--- src/rtl/branch_predict_tracker.sv ---
// Fetch/execute companion of the global-history predictor: issues predictions,
// queues them in order until resolve, drives renew, flushes on mispredict.
module branch_predict_tracker #(
    parameter int DEPTH     = 4,
    parameter int CNT_WIDTH = 16
) (
    input  logic                       clk,
    input  logic                       rst_n,
    input  logic                       fetch_branch_valid,
    output logic                       fetch_ready,
    output logic                       predict_valid,
    input  logic                       predict_result,
    output logic                       fetch_pred_valid,
    output logic                       fetch_pred_taken,
    input  logic                       resolve_valid,
    input  logic                       resolve_taken,
    output logic                       renew_valid,
    output logic                       last_predict,
    output logic                       renew_result,
    output logic                       mispredict,
    output logic [$clog2(DEPTH):0]     outstanding,
    output logic                       underflow,
    output logic [CNT_WIDTH-1:0]       stat_resolved,
    output logic [CNT_WIDTH-1:0]       stat_mispredict
);

    localparam int PTR_W = $clog2(DEPTH);
    localparam int OCC_W = PTR_W + 1;

    function automatic logic [CNT_WIDTH-1:0] sat_inc(input logic [CNT_WIDTH-1:0] v);
        return (&v) ? v : v + 1'b1;
    endfunction

    logic [DEPTH-1:0] queue_bits;
    logic [PTR_W-1:0] head;
    logic [PTR_W-1:0] tail;
    logic             pend;
    logic [OCC_W:0]   occ_sum;
    logic             head_bit;
    logic             do_resolve;
    logic             flush;
    logic             capture;
    logic             pop;

    // The in-flight prediction in pend must be counted so a full queue can never be overrun.
    assign occ_sum          = {1'b0, outstanding} + {{OCC_W{1'b0}}, pend};
    assign fetch_ready      = occ_sum < (OCC_W + 1)'(DEPTH);
    assign predict_valid    = fetch_branch_valid & fetch_ready;
    assign fetch_pred_valid = pend;
    assign fetch_pred_taken = predict_result;

    assign head_bit   = queue_bits[head];
    assign do_resolve = resolve_valid && (outstanding != '0);
    assign flush      = do_resolve && (head_bit != resolve_taken);
    assign capture    = pend && !flush;
    assign pop        = do_resolve && !flush;

    always_ff @(posedge clk or negedge rst_n) begin
        if (!rst_n) begin
            pend            <= 1'b0;
            head            <= '0;
            tail            <= '0;
            outstanding     <= '0;
            renew_valid     <= 1'b0;
            last_predict    <= 1'b0;
            renew_result    <= 1'b0;
            mispredict      <= 1'b0;
            underflow       <= 1'b0;
            stat_resolved   <= '0;
            stat_mispredict <= '0;
        end else begin
            pend <= predict_valid && !flush;
            if (flush) begin
                head        <= '0;
                tail        <= '0;
                outstanding <= '0;
            end else begin
                if (capture) tail <= tail + 1'b1;
                if (pop)     head <= head + 1'b1;
                case ({capture, pop})
                    2'b10:   outstanding <= outstanding + 1'b1;
                    2'b01:   outstanding <= outstanding - 1'b1;
                    default: outstanding <= outstanding;
                endcase
            end
            renew_valid  <= do_resolve;
            last_predict <= do_resolve & head_bit;
            renew_result <= do_resolve & resolve_taken;
            mispredict   <= flush;
            if (do_resolve) stat_resolved   <= sat_inc(stat_resolved);
            if (flush)      stat_mispredict <= sat_inc(stat_mispredict);
            if (resolve_valid && (outstanding == '0)) underflow <= 1'b1;
        end
    end

    // Queue payload carries no control meaning until counted, so it needs no reset.
    always_ff @(posedge clk) begin
        if (capture) queue_bits[tail] <= predict_result;
    end

endmodule

--- config.mk ---
export PLATFORM = asap7
export DESIGN_NAME = branch_predict_tracker
export DESIGN_NICKNAME = d
export VERILOG_FILES = /design/src/rtl/branch_predict_tracker.sv
export SDC_FILE = /design/constraint.sdc
export NUM_CORES = 1
export LEC_CHECK = 0
export BUFFER_PORTS_ARGS = -buffer_cell BUFx4_ASAP7_75t_R
export CAP_MARGIN = 20
export CELL_PAD_IN_SITES_DETAIL_PLACEMENT = 0
export CELL_PAD_IN_SITES_GLOBAL_PLACEMENT = 1
export CORE_UTILIZATION = 41
export CORNER = BC
export DETAILED_ROUTE_END_ITERATION = 10
export PLACE_DENSITY_LB_ADDON = 0.25
export RECOVER_POWER = 50
export REMOVE_ABC_BUFFERS = 1
export SLEW_MARGIN = 20
export SYNTH_ARGS = -nofsm -noshare
export SYNTH_HDL_FRONTEND = slang
export SYNTH_SLANG_ARGS = --single-unit
--- constraint.sdc ---
# times in ps, capacitances in fF
create_clock -name clk -period 200 [get_ports clk]
set_input_delay 40 -clock clk [delete_from_list [all_inputs] [get_ports clk]]
set_output_delay 40 -clock clk [all_outputs]
set_load 2 [all_outputs]
==> flow_summary.json, run 1 <==
{
  "crit_end": "stat_mispredict[1]$_DFFE_PN0P_",
  "vias_per_cell": 5.69,
  "power.leakage_nw": 33.3,
  "end_kind": "flop",
  "start_util": 0.416,
  "max-vdd-ir-drop_v": 0.00935,
  "routed_wl_um": 681,
  "yosys-top-cells-area": "DFFASRHQNx1 (46%), XNOR2x2 (6.4%), INVx1 (5.9%)",
  "drive_above_1_share": 0.432,
  "rsz0062_at_grt": "true",
  "die_y_um": 11.5,
  "crit_path_start": "head[0]$_DFFE_PN0P_",
  "yosysSeqAreaShare": 0.488,
  "num_vias": 2712,
  "cellPowerDensity_nw_per_um2": 31500,
  "synthesis.area_um2": 37.3,
  "layout_commonest_cell": "BUFx3",
  "drc": 0,
  "start_kind": "flop",
  "setup_viol": 31,
  "syn-instance-count": 250,
  "max_slew_margin": 0.521,
  "min_period_over_period": 1.08,
  "io_pins": 50,
  "path_max_fanout": 7,
  "reg2reg_from": "head[0]$_DFFE_PN0P_",
  "grt_pass1_vias": 2543,
  "tns_ps": -294,
  "finClkSkew_ps": 4.07,
  "avgSynthCellArea_um2": 0.149,
  "drt_iter0_drc": 56,
  "port_buffers": 49,
  "post-dp-hpwl_um": 519,
  "min_period_ps": 217,
  "post_drt_wl_per_cell_um": 1.43,
  "synth_top_area_frac": 0.457,
  "core_um2": 89.8,
  "dr.pass1.iters": 4,
  "synth_top_area_cell": "DFFASRHQNx1",
  "hold_class": "in2reg",
  "synth_cell_types": 33,
  "gp_congestion": 0.536,
  "clock_latency_ps": 41,
  "status": "complete, but fails checks",
  "area_delta_synth_final_pct": 39.8,
  "max_freq_ghz": 4.62,
  "hold_violations": 0,
  "ys_warn_count": 1,
  "slew_viol_final": 0,
  "ant_nets": 0,
  "numCtsBuffers": 5,
  "cts_tree": "built",
  "die_x_um": 11.5,
  "synth.ff_latch_count": 49,
  "place_inst": 446,
  "cts.path.max_buffers": 2,
  "n_antenna_cell": 0,
  "reg2reg_slack_ps": -17,
  "die-area_um2": 133,
  "ys_async_sr_fraction": 0.918,
  "cp.required_ps": 230,
  "tightest_slew_ps": 153,
  "layout.nets": 413,
  "cap_violations": 0,
  "r2r-end": "stat_mispredict[1]$_DFFE_PN0P_",
  "clkSinkCount": 49,
  "critPathKind": "reg2reg",
  "hold_depth": 2,
  "layout.cells.non_filler": 477,
  "clockRootBuffer": "BUFx2",
  "violations": "setup timing",
  "grt_pass1_wl_um": 1150,
  "globalRoute.totalOverflow": 0,
  "mostFrequentLayoutCells": "BUFx3 (58), INVx1 (49), BUFx4 (46)",
  "total_power_mw": 1.65,
  "track_usage": 0.0651,
  "grt_max_degree": 46,
  "cp_data_arrival_time_ps": 246,
  "path_clk_slew_ps": 32,
  "reg2regPathDepth": 7,
  "synth_ff_type": "DFFASRHQNx1",
  "layout_setup_ws_ps": -16.6,
  "num_rows": 35,
  "htree_levels": 2
}
==> final cells by class <==
type                       instances  area (um^2)
fill                             514         37.6
sequential                        49         18.2
multi-input combinational        141         16.0
timing repair buffer             113         11.0
inverter                          52         2.36
tap                               70         2.04
tie                               45         1.97
clock buffer                       6        0.539
clock inverter                     1       0.0875
==> worst min path at each step <==
stage	start	to	slack, ps
6_report	resolve_taken	renew_result$_DFF_PN0_	14
5_1_grt	resolve_taken	renew_result$_DFF_PN0_	11
4_1_cts	rst_n	stat_mispredict[6]$_DFFE_PN0P_	7
2_1_floorplan	rst_n	fetch_pred_valid$_DFF_PN0_	23
3_5_place_dp	underflow$_DFFE_PN0P_	underflow$_DFFE_PN0P_	38
3_3_place_gp	underflow$_DFFE_PN0P_	underflow$_DFFE_PN0P_	37
==> metal layers <==
metal	track usage	vias to the layer above	wire, um
M3	0.128	134	331
M1	-	1064	-
M7	0	-	0
M4	0.0218	26	54
M5	0.0207	0	23
M6	0	0	0
M2	0.149	1488	271
==> power by group <==
part / total (mW) / switching [mW] / internal, mW
clock: 0.178 / 0.117 / 0.0603
sequential: 0.522 / 0.0694 / 0.453
combinational: 0.946 / 0.403 / 0.543
==> synth_stat cells (3+ instances only) <==
master       count
AND2x2          11
AND3x1          14
AND4x1           7
AO21x1           9
BUFx2            3
BUFx6f           3
DFFASRHQNx1     45
DFFHQNx1         4
INVx1           50
NAND2x1          5
OA211x2          3
OA21x2           4
OAI21x1         12
OR2x2            3
OR3x1           15
OR3x2            8
OR4x1            9
OR4x2            4
XNOR2x1         10
XNOR2x2         15
==> metrics by stage <==
| stage | cell area, um^2 | worst slack (ps) | hold slack [ps] | util |
|---|---|---|---|---|
| 2_1_floorplan | 38.5 | -49.8 | 23.1 | - |
| 3_3_place_gp | 49.1 | -17.8 | 37.4 | 0.547 |
| 3_5_place_dp | 49.1 | -20.9 | 37.8 | 0.547 |
| 4_1_cts | 51.4 | -16.0 | 6.96 | 0.573 |
| 5_1_grt | 52.2 | -21.5 | 11.5 | 0.581 |
| 6_report | 52.2 | -16.6 | 14.5 | 0.581 |
==> critical path, stage by stage (launching register included) <==
cell and delay (ps):
DFFASRHQNx1 58, NAND2x1 8, OA211x2 28, OR4x1 31
AND2x4 21, BUFx6f 15, OR3x1 22, XNOR2x2 21
==> cell families (layout without fill, tap and decap cells) <==
kind of cell / after synthesis / in the layout / synth area share
flops: 49 / 49 / 0.488
compound gates: 29 / 29 / 0.0820
simple gates: 86 / 86 / 0.231
xor+xnor: 26 / 26 / 0.116
other cells: 1 / 45 / 0.00117
buf+inv: 59 / 172 / 0.0824
==> state kept, by name, summed over array words and instances (netlist names) <==
signal,flops
stat_mispredict,16
stat_resolved,16
queue_bits,4
outstanding,3
head,2
tail,2
fetch_pred_valid,1
last_predict,1
mispredict,1
renew_result,1
renew_valid,1
underflow,1
==> what timing repair did <==
| item | in CTS | in global routing |
|---|---|---|
| cloned | 1 | 0 |
| hold buffers | 0 | 0 |
| setup buffers | 14 | 9 |
| pin swaps | 30 | 18 |
| resized for setup | 12 | 1 |
| endpoints found under the setup margin | 30 | 36 |
Power figures use the tool's default switching activity.
==> run 2: changes to the inputs <==
- RECOVER_POWER: 50 -> not set
==> flow_summary.json, run 2 (same netlist as run 1, synthesis figures left out) <==
{
  "max-vdd-ir-drop_v": 0.00935,
  "ant_nets": 0,
  "layout.nets": 413,
  "place_inst": 446,
  "track_usage": 0.0651,
  "routed_wl_um": 681,
  "die-area_um2": 133,
  "cellPowerDensity_nw_per_um2": 31500,
  "crit_family": "simple AND/OR/NAND/NOR gates",
  "critical_path.cell_chain": "NAND2x1, OA211x2, OR4x1, AND2x4, BUFx6f, OR3x1, XNOR2x2",
  "drive_above_1_share": 0.432,
  "cp.required_ps": 230,
  "dr_wl_m3_um": 331,
  "grt_max_degree": 46,
  "min_period_over_period": 1.08,
  "m2_length_um": 271,
  "cp_data_arrival_time_ps": 246,
  "n_antenna_cell": 0,
  "start_util": 0.416,
  "dp_slack_ps": -20.9,
  "hold_class": "in2async",
  "reg2reg_slack_ps": -17,
  "largest_registers": "stat_mispredict: 16 flops, stat_resolved: 16 flops, queue_bits: 4 flops",
  "io_pins": 50,
  "end_kind": "flop",
  "start_kind": "flop",
  "dpl_cell_area_um2": 49.1,
  "grt_pass1_vias": 2543,
  "htree_levels": 2,
  "cap_violations": 0,
  "max_slew_margin": 0.711,
  "total_power_mw": 1.65,
  "path_clk_slew_ps": 32,
  "rsz0062_at_grt": "true",
  "dr.pass1.iters": 4,
  "critPathKind": "reg2reg",
  "power.leakage_nw": 33.3,
  "gp_congestion": 0.536,
  "tightest_slew_ps": 92.5,
  "numCtsBuffers": 5,
  "crit_cells": 7,
  "path_max_fanout": 7,
  "layout.cells.non_filler": 477,
  "design_area_um2": 52.2,
  "status": "complete, but fails checks",
  "clockRootBuffer": "BUFx2",
  "min_period_ps": 217,
  "post_drt_wl_per_cell_um": 1.43,
  "multi_input_area_um2": 16.0,
  "wl_m4_um": 54,
  "post-dp-hpwl_um": 519,
  "grt_pass1_wl_um": 1150,
  "hold_violations": 0,
  "finClkSkew_ps": 4.07,
  "drt_iter0_drc": 56,
  "num_rows": 35,
  "layout_commonest_cell": "BUFx3",
  "max_freq_ghz": 4.62,
  "reg2regPathDepth": 7,
  "layout_setup_ws_ps": -16.6,
  "clock_latency_ps": 41,
  "clkSinkCount": 49,
  "cts.path.max_buffers": 2,
  "die_x_um": 11.5,
  "crit_buf_inv": 1,
  "max_stage_delay_ps": 58,
  "violations": "setup timing",
  "area_delta_synth_final_pct": 39.9,
  "setup_viol": 31,
  "num_vias": 2712,
  "seq_area_um2": 18.2,
  "vias_per_cell": 5.69,
  "timing.hold.ws_ps": 4.61,
  "port_buffers": 49,
  "globalRoute.totalOverflow": 0,
  "fillers": 514,
  "slew_viol_final": 0,
  "ctsHoldBuffers": 0,
  "slowest_stage": "DFFASRHQNx1",
  "core_um2": 89.8,
  "cts_tree": "built",
  "drc": 0,
  "die_y_um": 11.5,
  "mostFrequentLayoutCells": "BUFx3 (58), INVx1 (49), BUFx4 (47)"
}
-- run 2: timing repair --
action	CTS	global route
setup endpoints to repair	30	36
setup buffers	14	9
gates cloned	1	0
hold endpoints to repair	0	0
pin swaps	30	18
gates resized for setup	12	1
-- run 2: power breakdown --
part | switching [mW] | total, mW | internal (mW)
clock | 0.117 | 0.178 | 0.0603
sequential | 0.0694 | 0.522 | 0.453
combinational | 0.403 | 0.947 | 0.544
-- run 2: worst paths after layout --
path,start,endpoint
worst max-delay path,head[0]$_DFFE_PN0P_,stat_mispredict[1]$_DFFE_PN0P_
worst max register to register,head[0]$_DFFE_PN0P_,stat_mispredict[1]$_DFFE_PN0P_
worst min register to register,underflow$_DFFE_PN0P_,underflow$_DFFE_PN0P_
max in group asynchronous,rst_n,stat_resolved[0]$_DFFE_PN0P_
worst min-delay path,rst_n,stat_mispredict[6]$_DFFE_PN0P_
min in group clk,resolve_taken,renew_result$_DFF_PN0_
-- run 2: area by class of cell --
| cell class | count | share of cell area |
|---|---|---|
| clock buffer | 6 | 0.0103 |
| clock inverter | 1 | 0.00167 |
| inverter | 52 | 0.0452 |
| multi-input combinational | 141 | 0.306 |
| sequential | 49 | 0.349 |
| tap | 70 | 0.0391 |
| tie | 45 | 0.0377 |
| timing repair buffer | 113 | 0.211 |
-- run 2: metrics by stage --
stage / utilization / setup TNS [ps]
3_5_place_dp: 0.547 / -308
2_1_floorplan: - / -760
5_1_grt: 0.582 / -463
4_1_cts: 0.573 / -272
3_3_place_gp: 0.547 / -254
6_report: 0.582 / -294
-- run 2: routing by layer --
metal / global-route usage / up-vias / part of all wire
M7: 0 / - / 0
M6: 0 / 0 / 0
M1: - / 1064 / -
M5: 0.0207 / 0 / 0.034
M2: 0.149 / 1488 / 0.40
M3: 0.128 / 134 / 0.49
M4: 0.0218 / 26 / 0.079
